The PDK used here is IHP SG13G2 with a modified .lib file: the timing, capacitance and power values were changed, while the .lef, .gds and wire RC files are unchanged. All results below are for the modified .lib, and differ from what the original PDK gives.

[src/rtl/fifo_ctrl_pkg.sv]
// Shared types and helpers for the SDMAC FIFO write-side controller:
// FSM state encoding, request size codes and byte-offset arithmetic.
package fifo_ctrl_pkg;

  localparam int DEPTH_DEF = 8;
  localparam int PTR_W_DEF = 3;

  typedef enum logic [1:0] {
    IDLE     = 2'd0,
    WRITE    = 2'd1,
    FLUSH_ST = 2'd2
  } state_e;

  typedef enum logic [1:0] {
    SZ_BYTE = 2'd0,
    SZ_WORD = 2'd1,
    SZ_LONG = 2'd2
  } size_e;

  // Offset advance in bytes; bit 2 of {0,BO}+inc flags a longword wrap.
  function automatic logic [2:0] bo_inc(input size_e sz);
    case (sz)
      SZ_BYTE: return 3'd1;
      SZ_WORD: return 3'd2;
      default: return 3'd4;
    endcase
  endfunction

  function automatic logic is_aligned(input size_e sz, input logic [1:0] bo);
    case (sz)
      SZ_BYTE: return 1'b1;
      SZ_WORD: return ~bo[0];
      default: return (bo == 2'b00);
    endcase
  endfunction

endpackage

[src/rtl/fifo_occupancy.sv]
// Drain-side bookkeeping: read pointer, completed-longword count and
// full/empty flags. A POP while empty is ignored.
module fifo_occupancy
  import fifo_ctrl_pkg::*;
#(
  parameter int DEPTH = DEPTH_DEF,
  parameter int PTR_W = PTR_W_DEF
) (
  input  logic             clk,
  input  logic             rst_n,
  input  logic             complete,
  input  logic             pop,
  output logic [PTR_W-1:0] rd_ptr,
  output logic [PTR_W:0]   count,
  output logic             full,
  output logic             empty
);

  localparam logic [PTR_W-1:0] PTR_ONE  = (PTR_W)'(1);
  localparam logic [PTR_W:0]   CNT_ONE  = (PTR_W+1)'(1);
  localparam logic [PTR_W:0]   CNT_FULL = (PTR_W+1)'(DEPTH);

  logic [PTR_W-1:0] rd_ptr_q;
  logic [PTR_W:0]   count_q;
  logic             pop_ok;

  assign pop_ok = pop && (count_q != '0);

  always_ff @(posedge clk or negedge rst_n) begin
    if (!rst_n) begin
      rd_ptr_q <= '0;
      count_q  <= '0;
    end else begin
      if (pop_ok) rd_ptr_q <= rd_ptr_q + PTR_ONE;
      // A completion and a pop in the same cycle cancel out.
      case ({complete, pop_ok})
        2'b10:   count_q <= count_q + CNT_ONE;
        2'b01:   count_q <= count_q - CNT_ONE;
        default: count_q <= count_q;
      endcase
    end
  end

  assign rd_ptr = rd_ptr_q;
  assign count  = count_q;
  assign full   = (count_q == CNT_FULL);
  assign empty  = (count_q == '0);

endmodule

[src/rtl/fifo_write_ctrl.sv]
// Write-side sequencer for the SDMAC 8-longword FIFO, feeding fifo_write_strobes.
// Optional FIFO_WR_ALIGN_ERR_EN adds an ALIGN_ERR pulse on misaligned requests.
module fifo_write_ctrl
  import fifo_ctrl_pkg::*;
#(
  parameter int DEPTH = DEPTH_DEF,
  parameter int PTR_W = PTR_W_DEF
) (
  input  logic             CLK,
  input  logic             _RST,
  input  logic             BREQ,
  input  logic             WREQ,
  input  logic             LREQ,
  input  logic             FLUSH,
  input  logic             POP,
  output logic             ACK,
  output logic             FLUSHED,
  output logic             BO1,
  output logic             BO0,
  output logic             LHWORD,
  output logic             LLWORD,
  output logic             LBYTE_,
  output logic [PTR_W-1:0] WR_PTR,
  output logic [PTR_W-1:0] RD_PTR,
  output logic             FIFOFULL,
  output logic             FIFOEMPTY,
`ifdef FIFO_WR_ALIGN_ERR_EN
  output logic             ALIGN_ERR,
`endif
  output logic [PTR_W:0]   COUNT
);

  localparam logic [PTR_W-1:0] PTR_ONE = (PTR_W)'(1);

  state_e           state_q, state_d;
  size_e            size_q, size_d;
  logic             aligned_q, aligned_d;
  logic [1:0]       bo_q;
  logic [PTR_W-1:0] wr_ptr_q;
  logic             ack_d, flushed_d, lh_d, ll_d, lb_d;
  logic             ack_q, flushed_q, lh_q, ll_q, lbyte_n_q;
  logic [2:0]       bo_sum;
  logic             write_done, flush_done, complete, full, empty;

  always_ff @(posedge CLK or negedge _RST) begin
    if (!_RST) begin
      state_q   <= IDLE;
      size_q    <= SZ_BYTE;
      aligned_q <= 1'b0;
    end else begin
      state_q   <= state_d;
      size_q    <= size_d;
      aligned_q <= aligned_d;
    end
  end

  always_comb begin
    state_d   = state_q;
    size_d    = size_q;
    aligned_d = aligned_q;
    ack_d     = 1'b0;
    flushed_d = 1'b0;
    lh_d      = 1'b0;
    ll_d      = 1'b0;
    lb_d      = 1'b0;
    case (state_q)
      IDLE: begin
        if (FLUSH) begin
          state_d   = FLUSH_ST;
          flushed_d = 1'b1;
        end else if ((LREQ || WREQ || BREQ) && !full) begin
          state_d = WRITE;
          ack_d   = 1'b1;
          if (LREQ)      size_d = SZ_LONG;
          else if (WREQ) size_d = SZ_WORD;
          else           size_d = SZ_BYTE;
          aligned_d = is_aligned(size_d, bo_q);
          // Strobes are decided here so they are registered for the WRITE cycle.
          if (aligned_d) begin
            case (size_d)
              SZ_BYTE: lb_d = 1'b1;
              SZ_WORD: begin
                lh_d = ~bo_q[1];
                ll_d = bo_q[1];
              end
              default: begin
                lh_d = 1'b1;
                ll_d = 1'b1;
              end
            endcase
          end
        end
      end
      default: state_d = IDLE;
    endcase
  end

  always_ff @(posedge CLK or negedge _RST) begin
    if (!_RST) begin
      ack_q     <= 1'b0;
      flushed_q <= 1'b0;
      lh_q      <= 1'b0;
      ll_q      <= 1'b0;
      lbyte_n_q <= 1'b1;
    end else begin
      ack_q     <= ack_d;
      flushed_q <= flushed_d;
      lh_q      <= lh_d;
      ll_q      <= ll_d;
      lbyte_n_q <= ~lb_d;
    end
  end

  // BO and WR_PTR move only at the end of WRITE/FLUSH_ST.
  assign bo_sum     = {1'b0, bo_q} + bo_inc(size_q);
  assign write_done = (state_q == WRITE) && aligned_q;
  assign flush_done = (state_q == FLUSH_ST) && (bo_q != 2'b00);
  assign complete   = (write_done && bo_sum[2]) || flush_done;

  always_ff @(posedge CLK or negedge _RST) begin
    if (!_RST) begin
      bo_q     <= 2'b00;
      wr_ptr_q <= '0;
    end else begin
      if (write_done)      bo_q <= bo_sum[1:0];
      else if (flush_done) bo_q <= 2'b00;
      if (complete) wr_ptr_q <= wr_ptr_q + PTR_ONE;
    end
  end

`ifdef FIFO_WR_ALIGN_ERR_EN
  logic align_err_q;

  always_ff @(posedge CLK or negedge _RST) begin
    if (!_RST) align_err_q <= 1'b0;
    else       align_err_q <= ack_d && !aligned_d;
  end

  assign ALIGN_ERR = align_err_q;
`endif

  fifo_occupancy #(
    .DEPTH (DEPTH),
    .PTR_W (PTR_W)
  ) u_occupancy (
    .clk      (CLK),
    .rst_n    (_RST),
    .complete (complete),
    .pop      (POP),
    .rd_ptr   (RD_PTR),
    .count    (COUNT),
    .full     (full),
    .empty    (empty)
  );

  assign ACK       = ack_q;
  assign FLUSHED   = flushed_q;
  assign BO1       = bo_q[1];
  assign BO0       = bo_q[0];
  assign LHWORD    = lh_q;
  assign LLWORD    = ll_q;
  assign LBYTE_    = lbyte_n_q;
  assign WR_PTR    = wr_ptr_q;
  assign FIFOFULL  = full;
  assign FIFOEMPTY = empty;

endmodule

[config.mk]
export PLATFORM = ihp-sg13g2
export DESIGN_NAME = fifo_write_ctrl
export DESIGN_NICKNAME = d
export VERILOG_FILES = /design/src/rtl/fifo_ctrl_pkg.sv /design/src/rtl/fifo_occupancy.sv /design/src/rtl/fifo_write_ctrl.sv
export SDC_FILE = /design/constraint.sdc
export NUM_CORES = 1
export LEC_CHECK = 0
export BUFFER_PORTS_ARGS = -buffer_cell sg13g2_buf_2
export CORE_AREA = 20 20 83 86
export CTS_BUF_LIST = sg13g2_buf_8 sg13g2_buf_16
export DETAILED_ROUTE_END_ITERATION = 7
export DIE_AREA = 0 0 103 106
export LIB_FILES = /design/modified/sg13g2_stdcell_typ_1p20V_25C.lib
export PLACE_DENSITY = 0.78
export SKIP_LAST_GASP = 1
export SYNTH_ARGS = -nofsm -noshare
export SYNTH_HDL_FRONTEND = slang
export SYNTH_SLANG_ARGS = --single-unit
[constraint.sdc]
create_clock -name CLK -period 1.6 [get_ports CLK]
set_input_delay 0.08 -clock CLK [delete_from_list [all_inputs] [get_ports CLK]]
set_output_delay 0.08 -clock CLK [all_outputs]
set_load 0.05 [all_outputs]
[ihp-sg13g2_excerpts/config.mk]
# Excerpt of ihp-sg13g2/config.mk
# A value set with ?= is a default, which the design's own settings replace.
export DONT_USE_CELLS += \
sg13g2_lgcp_1 \
sg13g2_sighold \
sg13g2_slgcp_1 \
sg13g2_dfrbp_2
export MIN_ROUTING_LAYER    ?= Metal2
export MAX_ROUTING_LAYER    ?= Metal5
[ihp-sg13g2_excerpts/tech.lef]
# Excerpt of ihp-sg13g2/lef/sg13g2_tech.lef
LAYER Metal2
  TYPE ROUTING ;
  DIRECTION VERTICAL ;
  PITCH 0.48 ;
  WIDTH 0.20 ;
END Metal2
LAYER Metal3
  TYPE ROUTING ;
  DIRECTION HORIZONTAL ;
  PITCH 0.42 ;
  WIDTH 0.20 ;
END Metal3
LAYER Metal4
  TYPE ROUTING ;
  DIRECTION VERTICAL ;
  PITCH 0.48 ;
  WIDTH 0.20 ;
END Metal4
LAYER Metal5
  TYPE ROUTING ;
  DIRECTION HORIZONTAL ;
  PITCH 0.42 ;
  WIDTH 0.20 ;
END Metal5
# Excerpt of ihp-sg13g2/lef/sg13g2_stdcell.lef
SITE CoreSite
  CLASS CORE ;
  SIZE 0.48 BY 3.78 ;
END CoreSite
[ihp-sg13g2_excerpts/setRC.tcl]
# Excerpt of ihp-sg13g2/setRC.tcl
# kohm/um and pF/um, for estimates until the routed wires are extracted.
set_layer_rc -layer Metal2 -resistance 2.53519E-03 -capacitance 1.69121E-04
set_layer_rc -layer Metal3 -resistance 1.54329E-03 -capacitance 1.82832E-04
set_layer_rc -layer Metal4 -resistance 6.31424E-04 -capacitance 1.66454E-04
set_layer_rc -layer Metal5 -resistance 6.84051E-04 -capacitance 8.57431E-05
set_wire_rc -signal -resistance 2.07259E-03 -capacitance 1.73072E-04
set_wire_rc -clock -resistance 2.48603E-03 -capacitance 1.44812E-04
[ihp-sg13g2_excerpts/modified/cells.lib]
/* modified .lib: these are not the original PDK's values */
/* Excerpt of the modified library that the flow read. It holds, for a selection of cell families,
   the type with the most instances after synthesis of run 1. It also covers part of the worst setup
   path after layout of run 1. Delay tables are given for some arcs of that path, cut to the rows
   and columns near its slews and loads. Of an arc's conditions, only those that set its delay on
   the path are kept. Further tables are examples, with their first few index points only. Other
   cells, attributes and tables are omitted. */
/* /design/modified/sg13g2_stdcell_typ_1p20V_25C.lib (modified) */
library (sg13g2_stdcell_typ_1p20V_25C) {
  delay_model : table_lookup;
  capacitive_load_unit (1,pf);
  leakage_power_unit : "1pW";
  time_unit : "1ns";
  voltage_unit : "1V";
  nom_voltage : 1.2;
  power_lut_template (POWER_7x7ds1) {
    variable_1 : input_transition_time;
    variable_2 : total_output_net_capacitance;
  }
  lu_table_template (TIMING_DELAY_7x7ds1) {
    variable_1 : input_net_transition;
    variable_2 : total_output_net_capacitance;
  }
  power_lut_template (passive_POWER_7x1ds1) {
    variable_1 : input_transition_time;
  }
  cell (sg13g2_a21o_1) {
    area : 12.7008;
    pin (X) {
      direction : "output";
      function : "((A1*A2)+B1)";
      timing () {
        related_pin : "B1";
        timing_sense : positive_unate;
        timing_type : combinational;
        when : "(A1 * !A2)";
        cell_fall (TIMING_DELAY_7x7ds1) {
          index_1 ("0.0186, 0.0966, 0.174");
          index_2 ("0.001, 0.0234, 0.039");
          values ( \
            "0.0612953, 0.105232, 0.129677", \
            "0.083334, 0.127524, 0.152185", \
            "0.0993874, 0.14461, 0.169402" \
          );
        }
      }
    }
    pin (A1) {
      direction : "input";
      capacitance : 0.00307087;
      rise_capacitance : 0.00306228;
      fall_capacitance : 0.00307946;
    }
    pin (A2) {
      direction : "input";
      capacitance : 0.00317229;
      rise_capacitance : 0.00322207;
      fall_capacitance : 0.00312251;
    }
    pin (B1) {
      direction : "input";
      capacitance : 0.00297374;
      rise_capacitance : 0.00304643;
      fall_capacitance : 0.00290106;
    }
  }
  cell (sg13g2_a21oi_1) {
    area : 9.072;
    cell_leakage_power : 154.544;
    pin (Y) {
      direction : "output";
      function : "!((A1*A2)+B1)";
    }
    pin (A1) {
      direction : "input";
      capacitance : 0.00340573;
      rise_capacitance : 0.00337409;
      fall_capacitance : 0.00343737;
    }
    pin (A2) {
      direction : "input";
      capacitance : 0.00344592;
      rise_capacitance : 0.00349828;
      fall_capacitance : 0.00339357;
    }
    pin (B1) {
      direction : "input";
      capacitance : 0.00325247;
      rise_capacitance : 0.00333214;
      fall_capacitance : 0.0031728;
    }
  }
  cell (sg13g2_and3_1) {
    area : 12.7008;
    cell_leakage_power : 372.521;
    pin (X) {
      direction : "output";
      function : "(A*B*C)";
      timing () {
        related_pin : "C";
        timing_sense : positive_unate;
        timing_type : combinational;
        cell_fall (TIMING_DELAY_7x7ds1) {
          index_1 ("0.0186, 0.0966");
          index_2 ("0.0234, 0.039, 0.0648, 0.108");
          values ( \
            "0.112471, 0.143587, 0.194475, 0.279214", \
            "0.14696, 0.178196, 0.229111, 0.313818" \
          );
        }
      }
    }
    pin (A) {
      direction : "input";
      capacitance : 0.00243429;
      rise_capacitance : 0.00242746;
      fall_capacitance : 0.00244112;
    }
    pin (B) {
      direction : "input";
      capacitance : 0.00241383;
      rise_capacitance : 0.00245427;
      fall_capacitance : 0.0023734;
    }
    pin (C) {
      direction : "input";
      capacitance : 0.00242158;
      rise_capacitance : 0.00247355;
      fall_capacitance : 0.00236962;
    }
  }
  cell (sg13g2_buf_2) {
    area : 9.072;
    cell_leakage_power : 328.596;
    pin (X) {
      direction : "output";
      function : "A";
      timing () {
        related_pin : "A";
        timing_sense : positive_unate;
        timing_type : combinational;
        cell_rise (TIMING_DELAY_7x7ds1) {
          index_1 ("0.0186, 0.0966, 0.174");
          index_2 ("0.001, 0.0468");
          values ( \
            "0.0325196, 0.0731972", \
            "0.0542349, 0.0955393", \
            "0.0682851, 0.110449" \
          );
        }
      }
    }
    pin (A) {
      direction : "input";
      capacitance : 0.00288119;
      rise_capacitance : 0.0029293;
      fall_capacitance : 0.00283307;
    }
  }
  cell (sg13g2_dfrbpq_1) {
    area : 48.9888;
    cell_leakage_power : 857.667;
    pin (Q) {
      direction : "output";
      function : "IQ";
      timing () {
        related_pin : "CLK";
        timing_sense : non_unate;
        timing_type : rising_edge;
        cell_rise (TIMING_DELAY_7x7ds1) {
          index_1 ("0.0186, 0.0966");
          index_2 ("0.0234, 0.039, 0.0648");
          values ( \
            "0.137365, 0.164221, 0.20878", \
            "0.161015, 0.187943, 0.232281" \
          );
        }
      }
    }
    pin (CLK) {
      direction : "input";
      capacitance : 0.00401604;
      rise_capacitance : 0.00430556;
      fall_capacitance : 0.00367826;
      internal_power () {
        rise_power (passive_POWER_7x1ds1) {
          index_1 ("0.0186, 0.0966, 0.174");
          values ( \
            "0.0127038, 0.0122596, 0.0122899" \
          );
        }
      }
    }
    pin (D) {
      direction : "input";
      capacitance : 0.00205845;
      rise_capacitance : 0.00204382;
      fall_capacitance : 0.00207309;
    }
    pin (RESET_B) {
      direction : "input";
      capacitance : 0.00737566;
      rise_capacitance : 0.00739006;
      fall_capacitance : 0.00736365;
    }
    ff (IQ,IQN) {
      clear : "RESET_B'";
      clocked_on : "CLK";
      next_state : "D";
    }
  }
  cell (sg13g2_inv_1) {
    area : 5.4432;
    cell_leakage_power : 158.138;
    pin (Y) {
      direction : "output";
      function : "!(A)";
      timing () {
        related_pin : "A";
        timing_sense : negative_unate;
        timing_type : combinational;
        cell_rise (TIMING_DELAY_7x7ds1) {
          index_1 ("0.0186, 0.0966");
          index_2 ("0.001, 0.0234, 0.039");
          values ( \
            "0.01748, 0.0721624, 0.108916", \
            "0.0338584, 0.108272, 0.146491" \
          );
        }
      }
    }
    pin (A) {
      direction : "input";
      capacitance : 0.00298215;
      rise_capacitance : 0.00303597;
      fall_capacitance : 0.00292834;
    }
  }
  cell (sg13g2_mux2_1) {
    area : 18.144;
    cell_leakage_power : 327.631;
    pin (X) {
      direction : "output";
      function : "(!S*A0)+(S*A1)";
      timing () {
        related_pin : "A0";
        timing_sense : positive_unate;
        timing_type : combinational;
        cell_rise (TIMING_DELAY_7x7ds1) {
          index_1 ("0.0186, 0.0966");
          index_2 ("0.001, 0.0234");
          values ( \
            "0.055989, 0.106037", \
            "0.081157, 0.13144" \
          );
        }
      }
      internal_power () {
        related_pin : "S";
        rise_power (POWER_7x7ds1) {
          index_1 ("0.0186, 0.0966");
          index_2 ("0.001, 0.0234");
          values ( \
            "0.00762449, 0.00794419", \
            "0.00754776, 0.00785125" \
          );
        }
      }
    }
    pin (A0) {
      direction : "input";
      capacitance : 0.00361472;
      rise_capacitance : 0.00366991;
      fall_capacitance : 0.0035595;
    }
    pin (A1) {
      direction : "input";
      capacitance : 0.00374999;
      rise_capacitance : 0.00380497;
      fall_capacitance : 0.00369502;
    }
    pin (S) {
      direction : "input";
      capacitance : 0.0065654;
      rise_capacitance : 0.00662557;
      fall_capacitance : 0.00650524;
    }
  }
  cell (sg13g2_nand3_1) {
    area : 9.072;
    cell_leakage_power : 174.37;
    pin (Y) {
      direction : "output";
      function : "!(A*B*C)";
    }
    pin (A) {
      direction : "input";
      capacitance : 0.00342693;
      rise_capacitance : 0.00346973;
      fall_capacitance : 0.00338412;
    }
    pin (B) {
      direction : "input";
      capacitance : 0.00358129;
      rise_capacitance : 0.00370674;
      fall_capacitance : 0.00345584;
    }
    pin (C) {
      direction : "input";
      capacitance : 0.00354521;
      rise_capacitance : 0.0036893;
      fall_capacitance : 0.00340113;
    }
  }
  cell (sg13g2_nand3b_1) {
    area : 12.7008;
    pin (Y) {
      direction : "output";
      function : "!(!A_N*B*C)";
      timing () {
        related_pin : "C";
        timing_sense : negative_unate;
        timing_type : combinational;
        cell_fall (TIMING_DELAY_7x7ds1) {
          index_1 ("0.0186, 0.0966");
          index_2 ("0.001, 0.0234");
          values ( \
            "0.0361408, 0.117787", \
            "0.051133, 0.136171" \
          );
        }
      }
    }
    pin (A_N) {
      direction : "input";
      capacitance : 0.00264485;
      rise_capacitance : 0.0026805;
      fall_capacitance : 0.00260918;
    }
    pin (B) {
      direction : "input";
      capacitance : 0.00353798;
      rise_capacitance : 0.00366376;
      fall_capacitance : 0.00341218;
    }
    pin (C) {
      direction : "input";
      capacitance : 0.00355791;
      rise_capacitance : 0.00370227;
      fall_capacitance : 0.00341355;
    }
  }
  cell (sg13g2_nor2_1) {
    area : 7.2576;
    cell_leakage_power : 191.553;
    pin (Y) {
      direction : "output";
      function : "!(A+B)";
    }
    pin (A) {
      direction : "input";
      capacitance : 0.00346638;
      rise_capacitance : 0.00343389;
      fall_capacitance : 0.00349887;
    }
    pin (B) {
      direction : "input";
      capacitance : 0.00332773;
      rise_capacitance : 0.00341176;
      fall_capacitance : 0.00324369;
    }
  }
  cell (sg13g2_nor4_2) {
    area : 21.7728;
    pin (Y) {
      direction : "output";
      function : "!(A+B+C+D)";
      timing () {
        related_pin : "A";
        timing_sense : negative_unate;
        timing_type : combinational;
        cell_rise (TIMING_DELAY_7x7ds1) {
          index_1 ("0.0186, 0.0966");
          index_2 ("0.001, 0.0468");
          values ( \
            "0.10898, 0.378392", \
            "0.133927, 0.403878" \
          );
        }
      }
    }
    pin (A) {
      direction : "input";
      capacitance : 0.00656512;
      rise_capacitance : 0.00648928;
      fall_capacitance : 0.00664096;
    }
    pin (B) {
      direction : "input";
      capacitance : 0.00651756;
      rise_capacitance : 0.00649778;
      fall_capacitance : 0.00653733;
    }
    pin (C) {
      direction : "input";
      capacitance : 0.00646615;
      rise_capacitance : 0.00649817;
      fall_capacitance : 0.00643413;
    }
    pin (D) {
      direction : "input";
      capacitance : 0.00630873;
      rise_capacitance : 0.0065193;
      fall_capacitance : 0.00609816;
    }
  }
  cell (sg13g2_o21ai_1) {
    area : 9.072;
    cell_leakage_power : 149.435;
    pin (Y) {
      direction : "output";
      function : "!((A1+A2)*B1)";
      timing () {
        related_pin : "A1";
        timing_sense : negative_unate;
        timing_type : combinational;
        cell_rise (TIMING_DELAY_7x7ds1) {
          index_1 ("0.0186, 0.0966, 0.174");
          index_2 ("0.001, 0.0234, 0.039");
          values ( \
            "0.0541416, 0.181138, 0.268097", \
            "0.0772321, 0.207386, 0.294574", \
            "0.092246, 0.22985, 0.317357" \
          );
        }
      }
    }
    pin (A1) {
      direction : "input";
      capacitance : 0.00465274;
      rise_capacitance : 0.00478057;
      fall_capacitance : 0.00452491;
    }
    pin (A2) {
      direction : "input";
      capacitance : 0.00461003;
      rise_capacitance : 0.00486801;
      fall_capacitance : 0.00435205;
    }
    pin (B1) {
      direction : "input";
      capacitance : 0.00442929;
      rise_capacitance : 0.00455348;
      fall_capacitance : 0.0043051;
    }
  }
  cell (sg13g2_or2_1) {
    area : 9.072;
    cell_leakage_power : 168.896;
    pin (X) {
      direction : "output";
      function : "(A+B)";
      timing () {
        related_pin : "A";
        timing_sense : positive_unate;
        timing_type : combinational;
        cell_rise (TIMING_DELAY_7x7ds1) {
          index_1 ("0.0186, 0.0966, 0.174");
          index_2 ("0.001, 0.0234, 0.039");
          values ( \
            "0.0428387, 0.0929792, 0.125988", \
            "0.0710831, 0.121621, 0.154671", \
            "0.0892977, 0.140497, 0.173515" \
          );
        }
      }
    }
    pin (A) {
      direction : "input";
      capacitance : 0.00283906;
      rise_capacitance : 0.00282819;
      fall_capacitance : 0.00284992;
    }
    pin (B) {
      direction : "input";
      capacitance : 0.00264169;
      rise_capacitance : 0.0027013;
      fall_capacitance : 0.00258206;
    }
  }
  cell (sg13g2_xnor2_1) {
    area : 14.5152;
    cell_leakage_power : 379.796;
    pin (Y) {
      direction : "output";
      function : "!(A^B)";
      timing () {
        related_pin : "A";
        timing_sense : non_unate;
        timing_type : combinational;
        cell_rise (TIMING_DELAY_7x7ds1) {
          index_1 ("0.0186, 0.0966, 0.174");
          index_2 ("0.001, 0.0234");
          values ( \
            "0.0380773, 0.13049", \
            "0.0573565, 0.153008", \
            "0.069333, 0.172457" \
          );
        }
      }
      internal_power () {
        related_pin : "B";
        rise_power (POWER_7x7ds1) {
          index_1 ("0.0186, 0.0966, 0.174");
          index_2 ("0.001, 0.0234, 0.039");
          values ( \
            "0.00755693, 0.00752552, 0.00735407", \
            "0.0072366, 0.00738636, 0.00734997", \
            "0.0072419, 0.00739961, 0.00734737" \
          );
        }
      }
    }
    pin (A) {
      direction : "input";
      capacitance : 0.00584666;
      rise_capacitance : 0.00588118;
      fall_capacitance : 0.00581214;
    }
    pin (B) {
      direction : "input";
      capacitance : 0.00529184;
      rise_capacitance : 0.00531399;
      fall_capacitance : 0.00526969;
    }
  }
}
# results with the modified .lib
* Word level (Yosys, flattened, before mapping)
Index checks and enable logic that the tools add are counted.
Storage, ports and cells: bits in registers 22, bits of input ports 7, output and inout bits 19, word-level logic and storage cells 84
Cells by class: equal/unequal tests 8, reductions and logical operators 19, add/sub/neg operators 5, bitwise gates (word level) 4, mux-type cells 36
Operator list (count):
- 1-bit two-way mux | 22
- 2-bit two-way mux | 9
- 2-bit by 1-bit == test with 1-bit output (second input constant) | 4
- 2-bit logical NOT | 4
- 4-bit case mux with 2 select lines | 1
- 3-bit by 1-bit adder with 3-bit output (second input constant) | 2
- 1-bit case mux with 2 select lines | 3
- 3-bit case mux with 2 select lines | 1
- 2-bit nonzero test | 3
- 1-bit logical AND | 5
- 4-bit by 1-bit adder with 4-bit output (second input constant) | 1
- 2-bit == test (second input constant) | 2
- 4-bit == test (second input constant) | 1
- 4-bit logical NOT | 1
- 1-bit NOT | 4
- 4-bit nonzero test | 1
- 4-bit by 1-bit subtractor with 4-bit output (second input constant) | 1
- 2-bit by 3-bit adder with 3-bit output | 1
- 1-bit logical OR | 3
- 3-bit != test (second input constant) | 1
- 3-bit AND reduction | 1
- 1-bit logical NOT | 1

* Depth between registers and ports, before layout
Gate-level depths: netlist of run 1.
depth after elaboration 16, gate-level depth with buffers 7, depth with buffers taken out 5

* By module
A second synthesis of run 1 with hierarchy kept.
Second synthesis, totals: cells, all modules 109, area, all modules 1972.1 um^2
Modules (own cells, without submodules):
- fifo_write_ctrl | instances 1, area an instance 1270.0 um^2, cells an instance 68
- fifo_occupancy | instances 1, area an instance 702.1 um^2, cells an instance 41

* Worst setup path after synthesis of run 1
Ideal clock, no wire load.
path kind reg-to-reg, from register u_occupancy.count_q[2] (netlist: u_occupancy.count[2]), to register u_occupancy.rd_ptr_q[2] (netlist: u_occupancy.rd_ptr[2]), arrival time 1.256 ns, library setup time 0.076 ns, stages on the path, launching flop included 6, period minus slack after synthesis 1.332 ns, slack 0.268 ns, cell sequence dfrbpq_1 -> buf_2 -> nor4_1 -> nor2b_1 -> nand3_1 -> xnor2_1
On the way: cells in the longest elaborated chain, start to end 2
RTL lines:
- start, declared | RTL line fifo_occupancy.sv:24 | logic [PTR_W:0] count_q;
- start signal, assigned | RTL line fifo_occupancy.sv:37 | 2'b10: count_q <= count_q + CNT_ONE;
- start signal, assigned | RTL line fifo_occupancy.sv:38 | 2'b01: count_q <= count_q - CNT_ONE;
- start signal, assigned | RTL line fifo_occupancy.sv:39 | default: count_q <= count_q;
- 4-bit nonzero test | RTL line fifo_occupancy.sv:27 | assign pop_ok = pop && (count_q != '0);
- 1-bit logical AND | RTL line fifo_occupancy.sv:27
- end signal, assigned | RTL line fifo_occupancy.sv:34 | if (pop_ok) rd_ptr_q <= rd_ptr_q + PTR_ONE;
- end, declared | RTL line fifo_occupancy.sv:23 | logic [PTR_W-1:0] rd_ptr_q;
No other way between the ends. A chain may end at the register's enable or synchronous reset.

* Final worst setup path of run 1
from register state_q[0], to register u_occupancy.count_q[3] (netlist: u_occupancy.count[3])
On the way: cells in the longest elaborated chain, start to end 6, elaborated cells between the ends (all ways) 10, classes of those cells 4 x eq/ne; 1 x mux; 5 x reduce/logical
RTL lines:
- start, declared | RTL line fifo_write_ctrl.sv:35 | state_e state_q, state_d;
- start signal, assigned | RTL line fifo_write_ctrl.sv:51 | state_q <= state_d;
- 2-bit by 1-bit == test with 1-bit output | RTL line fifo_write_ctrl.sv:116 | assign write_done = (state_q == WRITE) && aligned_q;
- 1-bit logical AND | RTL line fifo_write_ctrl.sv:116
- 1-bit logical AND | RTL line fifo_write_ctrl.sv:118 | assign complete = (write_done && bo_sum[2]) || flush_done;
- 1-bit logical OR (*) | RTL line fifo_write_ctrl.sv:118
- 2-bit by 1-bit == test with 1-bit output / 2-bit == test (equally long branches) | RTL line fifo_occupancy.sv:36 | case ({complete, pop_ok})
- 4-bit case mux with 2 select lines / 2-bit nonzero test (equally long branches)
Every way passes the cells marked *; elsewhere a longest branch is shown, timed or not.

* Use of the excerpt's cells after synthesis of run 1
Instances and area:
- dfrbpq_1 | count 22, total area 1077.8 um^2
- xnor2_1 | count 8, total area 116.1 um^2
- nand3_1 | count 8, total area 72.6 um^2
- nor2_1 | count 8, total area 58.1 um^2
- inv_1 | count 8, total area 43.5 um^2
- buf_2 | count 6, total area 54.4 um^2
- mux2_1 | count 5, total area 90.7 um^2
- a21oi_1 | count 5, total area 45.4 um^2
- o21ai_1 | count 4, total area 36.3 um^2
- or2_1 | count 3, total area 27.2 um^2
- nor4_2 | count 2, total area 43.5 um^2
- and3_1 | count 2, total area 25.4 um^2
- nand3b_1 | count 2, total area 25.4 um^2
- a21o_1 | count 1, total area 12.7 um^2
- types not in the excerpt (10) | count 33, total area 315.6 um^2
- total | count 117, total area 2044.8 um^2

* Cell delays on the worst setup path of the routed design of run 1
Extracted parasitics: loads include the wires, and delays are computed at the effective capacitance, not at the whole load.
Start of the path: path kind reg-to-reg, clock arrival at the launching flip-flop 0.0814 ns
Arc by arc:
- dfrbpq_1 | timing arc CLK->Q, edges rise->rise, input wire delay 0.0000 ns, input slew 0.0174 ns, fanout 6, load capacitance 0.0268 pF, cell delay 0.1426 ns
- nand3b_1 | timing arc C->Y, edges rise->fall, input wire delay 0.0002 ns, input slew 0.0709 ns, fanout 5, load capacitance 0.0227 pF, cell delay 0.1274 ns
- a21o_1 | timing arc B1->X, edges fall->fall, input wire delay 0.0002 ns, input slew 0.1244 ns, fanout 2, load capacitance 0.0081 pF, cell delay 0.1032 ns
- and3_1 | timing arc C->X, edges fall->fall, input wire delay 0.0001 ns, input slew 0.0289 ns, fanout 6, load capacitance 0.0439 pF, cell delay 0.1574 ns
- and3_1 | timing arc B->X, edges fall->fall, input wire delay 0.0006 ns, input slew 0.1246 ns, fanout 1, load capacitance 0.0075 pF, cell delay 0.1131 ns
- nor4_2 | timing arc A->Y, edges fall->rise, input wire delay 0.0001 ns, input slew 0.0317 ns, fanout 1, load capacitance 0.0046 pF, cell delay 0.1345 ns
At the end point: arrival time 0.8607 ns, data required time 1.5925 ns, slack 0.7317 ns

# results with the modified .lib
==> results of run 1 <==
## cells in the final DEF (no fill, tap or decap)
cell type	count
buf_2	25
dfrbpq_1	22
inv_1	10
nor2_1	8
xnor2_1	8
nand3_1	8
buf_1	8
nand2_1	7
nor3_1	6
nor2b_1	6
nand2b_1	5
a21oi_1	5
mux2_1	5
buf_8	5
o21ai_1	4
or2_1	3
nor4_1	3
a22oi_1	2
nand3b_1	2
and3_1	2
nor4_2	2
and2_1	1
a21o_1	1
or3_1	1
mux2_2	1
## critical path: cells and delay by family, from the launching register on
kind	cells	cell delay (ps)
AND/OR/NAND/NOR	4	530
flip-flops	1	140
AO/OA/AOI/OAI	1	100
## registers in the layout (all words and copies together) (netlist names)
name                count
u_occupancy.count       4
WR_PTR                  3
u_occupancy.rd_ptr      3
bo_q                    2
size_q                  2
state_q                 2
ACK                     1
FLUSHED                 1
LBYTE_                  1
LHWORD                  1
LLWORD                  1
aligned_q               1
## stage by stage
stage / setup WS [ps] / power, mW / utilization / area (um2) / cells
4_1_cts: 730.7 / 2.510 / 0.6332 / 2390 / 150
6_report: 731.7 / 2.494 / 0.6332 / 2390 / 150
3_3_place_gp: 802.7 / 2.065 / 0.5990 / 2261 / 143
2_1_floorplan: 268.3 / 1.885 / - / 2045 / 117
3_5_place_dp: 741.6 / 2.093 / 0.5990 / 2261 / 143
5_1_grt: 670.5 / 2.601 / 0.6332 / 2390 / 150
## cell families (layout without fill, tap and decap cells)
logic type / after synthesis / after routing / synth area share
and+or+nand+nor: 54 / 54 / 0.2502
DFF: 22 / 22 / 0.5271
buffers and inverters: 15 / 48 / 0.05502
AOI/OAI and AO/OA: 12 / 12 / 0.05675
xor gates and xnor gates: 8 / 8 / 0.05679
muxes: 6 / 6 / 0.05413
## how the worst max path moves through the flow
stage | start | to | depth (start not counted) | slack [ps]
6_report | state_q[0]$_DFFE_PN0P_ | u_occupancy.count[3]$_DFFE_PN0P_ | 5 | 730
3_3_place_gp | u_occupancy.count[2]$_DFFE_PN0P_ | aligned_q$_DFFE_PN0P_ | 5 | 800
2_1_floorplan | u_occupancy.count[2]$_DFFE_PN0P_ | u_occupancy.rd_ptr[2]$_DFFE_PN0P_ | 5 | 270
5_1_grt | state_q[0]$_DFFE_PN0P_ | u_occupancy.count[3]$_DFFE_PN0P_ | 5 | 670
4_1_cts | state_q[0]$_DFFE_PN0P_ | u_occupancy.count[3]$_DFFE_PN0P_ | 5 | 730
3_5_place_dp | state_q[0]$_DFFE_PN0P_ | u_occupancy.count[3]$_DFFE_PN0P_ | 5 | 740
## power by group
group,total (mW),switching [mW],internal (mW)
Sequential,1.26,0.119,1.15
Clock,0.409,0.165,0.244
Combinational,0.820,0.524,0.296
Total,2.49,0.808,1.69
## routing by layer
layer,share of wire,vias to the layer above,global-route usage
Metal5,0,-,0
Metal4,0.027,0,0
Metal3,0.45,18,0.07933
Metal2,0.53,400,0.1297
Metal1,-,472,-
## cell usage after synthesis
| cell type | number | area (um2) |
|---|---|---|
| a21oi_1 | 5 | 45.36 |
| nand3b_1 | 2 | 25.40 |
| or2_1 | 3 | 27.22 |
| nor4_2 | 2 | 43.55 |
| a22oi_1 | 2 | 21.70 |
| nor2_1 | 8 | 58.06 |
| and3_1 | 2 | 25.40 |
| buf_2 | 6 | 54.43 |
| dfrbpq_1 | 22 | 1078 |
| mux2_2 | 1 | 19.96 |
| o21ai_1 | 4 | 36.29 |
| xnor2_1 | 8 | 116.1 |
| nand3_1 | 8 | 72.58 |
| and2_1 | 1 | 9.072 |
| or3_1 | 1 | 12.70 |
| nor2b_1 | 6 | 54.43 |
| a21o_1 | 1 | 12.70 |
| nand2_1 | 7 | 50.80 |
| buf_4 | 1 | 14.52 |
| inv_1 | 8 | 43.55 |
| mux2_1 | 5 | 90.72 |
| nor4_1 | 3 | 32.66 |
| nand2b_1 | 5 | 45.36 |
| nor3_1 | 6 | 54.43 |
## layout make-up
cell class | instances | area share
Clock buffer | 5 | 0.04935
Clock inverter | 2 | 0.004556
Inverter | 8 | 0.01822
Multi-Input combinational cell | 80 | 0.3576
Sequential cell | 22 | 0.4510
Timing Repair Buffer | 33 | 0.1192
==> run_results.csv, run 1 <==
group,metric,value,unit
critical_path,r2r_end,"u_occupancy.count[3]$_DFFE_PN0P_",
cells_and_area,n_antenna_cell,0,
sta,fin_setup_tns,0,ps
global_route,grtUsageTotal,0.05038,
pwr,power_density,1044,nW/um2
sta,setup-violations-final,0,
critical_path,endpoint_kind,"flop",
die,die_area,10920,um2
route,metal4_wirelength,97,um
route,vias_per_cell,5.933,
sta,period_needed,868.3,ps
route,metal2_length,1865,um
global_route,grt_pass1_wl,5738,um
hold_path,hold_start,"FLUSH",
sta,fmax,1.152,GHz
critical_path,critPathSlowestCell,"and3_1",
logic_synthesis,synth-seq-cells,22,
critical_path,crit_type,"flop to flop",
logic_synthesis,syn_area,2045,um2
logic_synthesis,yosysWarnings,1,
cts,clk_pin_slew,20,ps
logic_synthesis,ys_types,24,
global_route,overflow,0,
critical_path,start_kind,"flop",
sta,skew,2.498,ps
cts,cts_setup_buffers,0,
hold_path,min_to,"FLUSHED$_DFF_PN0_",
route,postRouteAntennaNets,0,
place,dp_hpwl,2735,um
die,rows,16,
logic_synthesis,syn_avg_cell_area,17.48,um2
global_route,antenna_found_initial,0,
sta,hold_viol,0,
sta,rsz0062_at_grt,"no",
critical_path,reg2reg_slack,730,ps
die,core-area,3774,um2
cts,cts_tree,"done",
route,vias,890,
route,first_iter_violations,45,
die,die_h,106,um
critical_path,rr_startpoint,"state_q[0]$_DFFE_PN0P_",
die,die_x,103,um
critical_path,arrival,860,ps
pwr,leakage,233.2,nW
sta,whs,129.3,ps
cts,cts.sink_count,22,
cts,root_buffer,"buf_8",
sta,finalCritPeriodShare,0.5427,
cells_and_area,multi_input_comb_area,854.6,um2
sta,fanout_violations,0,
cells_and_area,final_nets,157,
route,first_pass_iters,4,
route,wl,3550,um
critical_path,max_stage_delay,160,ps
die,start_util,0.5418,
critical_path,r2r_cells,5,
run,maxCapViolations,0,
place,io_buffers,25,
critical_path,crit_chain,"nand3b_1, a21o_1, and3_1, and3_1, nor4_2",
route,drc,0,
hold_path,whs_path_depth,3,
pwr,ir_worst_vdd,5.243,mV
hold_path,hp-class,"input port to flop",
cts,cts-hold-fix-buffers,0,
global_route,grt_pass1_vias,930,
cells_and_area,area_growth,16.86,%
outcome,outcome,"completed",
sta,relSlewSlack,0.8980,
logic_synthesis,synth_nets,124,
cts,cts_made_buffers,5,
route,metal3_length,1587,um
cts,post_cts_resized,0,
critical_path,cp.required,1590,ps
sta,tightest_slew,255.9,ps
sta,slew_viol_final,0,
critical_path,path_common_cell,"and3_1",
cells_and_area,seq_area,1078,um2
logic_synthesis,ys_seq_area_frac,0.5271,
die,tap_cells,0,
cts,htreeDepth,2,
critical_path,crit_fanout,6,
cells_and_area,fillers,203,
logic_synthesis,postSynthCellCount,117,
die,ios,26,
cts,cts_buffer_depth,2,
cells_and_area,drive_above_1_share,0.2200,
global_route,grt_max_degree,9,
cts,clk_latency,80,ps
route,wl_per_cell,23.67,um
place,gp_congestion,0.5176,
Note: power is estimated with default switching activity, not from simulation.
==> run 2: changes to the inputs <==
--- a/config.mk
+++ b/config.mk
@@ -5,13 +5,14 @@
 export SDC_FILE = /design/constraint.sdc
 export NUM_CORES = 1
 export LEC_CHECK = 0
+export ABC_AREA = 1
 export BUFFER_PORTS_ARGS = -buffer_cell sg13g2_buf_2
 export CORE_AREA = 20 20 83 86
 export CTS_BUF_LIST = sg13g2_buf_8 sg13g2_buf_16
 export DETAILED_ROUTE_END_ITERATION = 7
 export DIE_AREA = 0 0 103 106
 export LIB_FILES = /design/modified/sg13g2_stdcell_typ_1p20V_25C.lib
-export PLACE_DENSITY = 0.78
+export PLACE_DENSITY = 0.75
 export SKIP_LAST_GASP = 1
 export SYNTH_ARGS = -nofsm -noshare
 export SYNTH_HDL_FRONTEND = slang
==> constraint.sdc (replaced) <==
create_clock -name CLK -period 0.8 [get_ports CLK]
set_input_delay 0.04 -clock CLK [delete_from_list [all_inputs] [get_ports CLK]]
set_output_delay 0.04 -clock CLK [all_outputs]
set_load 0.05 [all_outputs]
# results with the modified .lib
==> run_results.csv, run 2 <==
group,metric,value,unit
outcome,outcome,"completed",
run,maxCapViolations,0,
critical_path,path_common_cell,"nand2_1",
critical_path,r2r_end,"u_occupancy.count[3]$_DFFE_PN0P_",
cts,cts_buffer_depth,2,
die,tap_cells,0,
logic_synthesis,synthTopCellsByCount,"inv_1, dfrbpq_1, nand2_1",
place,io_buffers,25,
place,gp_congestion,0.4726,
logic_synthesis,postSynthCellCount,122,
pwr,power_density,2176,nW/um2
die,start_util,0.5082,
logic_synthesis,synth_nets,129,
critical_path,crit_chain,"inv_1, nand3_1, inv_2, nand2_2, nand2_2, inv_4, nand2_2, nand4_1, nand2_1, nand2_1, nand2_1, nand2_1, nand2_1",
cts,clk_pin_slew,20,ps
die,core-area,3774,um2
pwr,ir_worst_vdd,10.67,mV
sta,relSlewSlack,0.9373,
place,dp_hpwl,2524,um
hold_path,whs_path_depth,3,
sta,fanout_violations,0,
critical_path,endpoint_kind,"flop",
hold_path,min_to,"FLUSHED$_DFF_PN0_",
die,die_h,106,um
sta,skew,1.694,ps
route,drc,0,
route,vias_per_cell,5.082,
critical_path,crit_type,"flop to flop",
cells_and_area,area_growth,20.15,%
cts,htreeDepth,2,
cells_and_area,n_antenna_cell,0,
critical_path,crit_fanout,5,
sta,finalCritPeriodShare,0.9090,
critical_path,start_kind,"flop",
logic_synthesis,yosysTopAreaCell,"dfrbpq_1",
critical_path,reg2reg_slack,70,ps
logic_synthesis,ys_seq_area_frac,0.5620,
cts,cts_setup_buffers,0,
logic_synthesis,syn_avg_cell_area,15.72,um2
cts,root_buffer,"buf_8",
logic_synthesis,ys_types,16,
sta,fin_setup_tns,0,ps
sta,hold_viol,0,
logic_synthesis,yosysTopAreaCellShare,0.5620,
route,first_iter_violations,29,
sta,period_needed,727.2,ps
sta,slew_viol_final,0,
sta,fmax,1.375,GHz
die,rows,16,
global_route,grt_max_degree,9,
global_route,grt_pass1_vias,851,
route,postRouteAntennaNets,0,
route,wl,3081,um
logic_synthesis,yosysMostFrequentCell,"inv_1",
global_route,grtUsageTotal,0.04499,
route,wl_per_cell,19.50,um
logic_synthesis,synth-seq-cells,22,
cts,clk_latency,80,ps
hold_path,hp-class,"input port to flop",
cells_and_area,layout_commonest_cell,"inv_1",
critical_path,critPathSlowestCell,"dfrbpq_1",
critical_path,rr_startpoint,"u_occupancy.count[1]$_DFFE_PN0P_",
die,die_x,103,um
cells_and_area,drive_above_1_share,0.2722,
cts,cts.sink_count,22,
logic_synthesis,syn_area,1918,um2
critical_path,cp.required,810,ps
global_route,antenna_found_initial,0,
global_route,overflow,0,
cts,cts_tree,"done",
logic_synthesis,yosysWarnings,1,
die,die_area,10920,um2
cells_and_area,fin_util,0.6106,
cells_and_area,final_nets,165,
hold_path,hold_start,"FLUSH",
pwr,leakage,252.0,nW
critical_path,arrival,740,ps
critical_path,max_stage_delay,130,ps
route,vias,803,
route,first_pass_iters,4,
die,ios,26,
cts,cts_made_buffers,5,
critical_path,r2r_cells,13,
logic_synthesis,yosys-top-cells-area,"dfrbpq_1, nand2_1, inv_1, xnor2_1, nand3_1",
cells_and_area,largest_reg_flops,4,
cells_and_area,layout_common_cells,"inv_1, buf_2, dfrbpq_1, nand2_1",
sta,rsz0062_at_grt,"no",
global_route,grt_pass1_wl,5133,um
sta,tightest_slew,157.2,ps
cts,cts-hold-fix-buffers,0,
sta,setup-violations-final,0,
logic_synthesis,synth_flop_cell,"dfrbpq_1",
run 2: cell types whose count changed after synthesis, sizes merged, moves of 3 or more:
cell    delta
nand2b     -3
mux2       -6
inv       +25
or2        -3
nor3       -6
nor2       -7
nor2b      -6
nor4       -5
buf        -7
nand2     +22
run 2: layout make-up:
| cell class | count | area, um2 |
|---|---|---|
| sequential | 22 | 1078 |
| clock buffer | 5 | 117.9 |
| clock inverter | 2 | 10.89 |
| inverter | 33 | 194.1 |
| timing repair buffer | 29 | 255.8 |
| fill | 199 | 1470 |
| multi-input combinational | 67 | 647.7 |
run 2: power breakdown:
part / internal (mW) / total, mW / switching [mW]
Combinational: 0.546 / 1.65 / 1.10
Sequential: 2.34 / 2.55 / 0.210
Clock: 0.487 / 0.813 / 0.326
run 2: metal layers:
metal,wire (um),track usage,vias up,part of all wire
Metal3,1217,0.06188,10,0.40
Metal1,-,-,458,-
Metal5,0,0,-,0
Metal4,44,0,0,0.014
Metal2,1818,0.1283,335,0.59
run 2: repair_timing:
| item | in CTS | in global routing |
|---|---|---|
| gates resized for setup | 0 | 1 |
| setup endpoints to repair | 0 | 1 |
| endpoints found under the hold margin | 0 | 0 |
run 2: logic make-up after synthesis:
family	count (synthesis)	share of synthesized area
AND/OR/NAND/NOR	46	0.2081
buffers and inverters	33	0.1003
flip-flops	22	0.5620
AO/OA/AOI/OAI	11	0.05389
XOR/XNOR	10	0.07569
run 2: worst max-delay path by stage:
stage | startpoint | to | depth (start not counted)
after floorplan | u_occupancy.count[0]$_DFFE_PN0P_ | u_occupancy.count[1]$_DFFE_PN0P_ | 10
after global placement | u_occupancy.count[1]$_DFFE_PN0P_ | u_occupancy.count[3]$_DFFE_PN0P_ | 13
after detailed placement | u_occupancy.count[1]$_DFFE_PN0P_ | u_occupancy.count[3]$_DFFE_PN0P_ | 13
after CTS | u_occupancy.count[1]$_DFFE_PN0P_ | u_occupancy.count[3]$_DFFE_PN0P_ | 13
after global routing | u_occupancy.count[1]$_DFFE_PN0P_ | u_occupancy.count[3]$_DFFE_PN0P_ | 13
final | u_occupancy.count[1]$_DFFE_PN0P_ | u_occupancy.count[3]$_DFFE_PN0P_ | 13
run 2: worst max-delay path, delay by kind of cell, from the launching register on:
kind                   cells  cell delay (ps)
and+or+nand+nor           10              400
buffers and inverters      3              140
DFF                        1              130
run 2: stage by stage:
stage | setup WS [ps] | cells | total power, mW | hold WS (ps) | area [um2]
finish | 72.83 | 158 | 5.014 | 65.70 | 2304
global route | 10.65 | 158 | 5.270 | 72.91 | 2304
CTS | 76.34 | 158 | 5.059 | 62.83 | 2302
detailed placement | 79.63 | 151 | 4.236 | 149.4 | 2174
global placement | 91.82 | 151 | 4.199 | 150.0 | 2174
floorplan | 49.57 | 122 | 3.759 | 100.1 | 1918
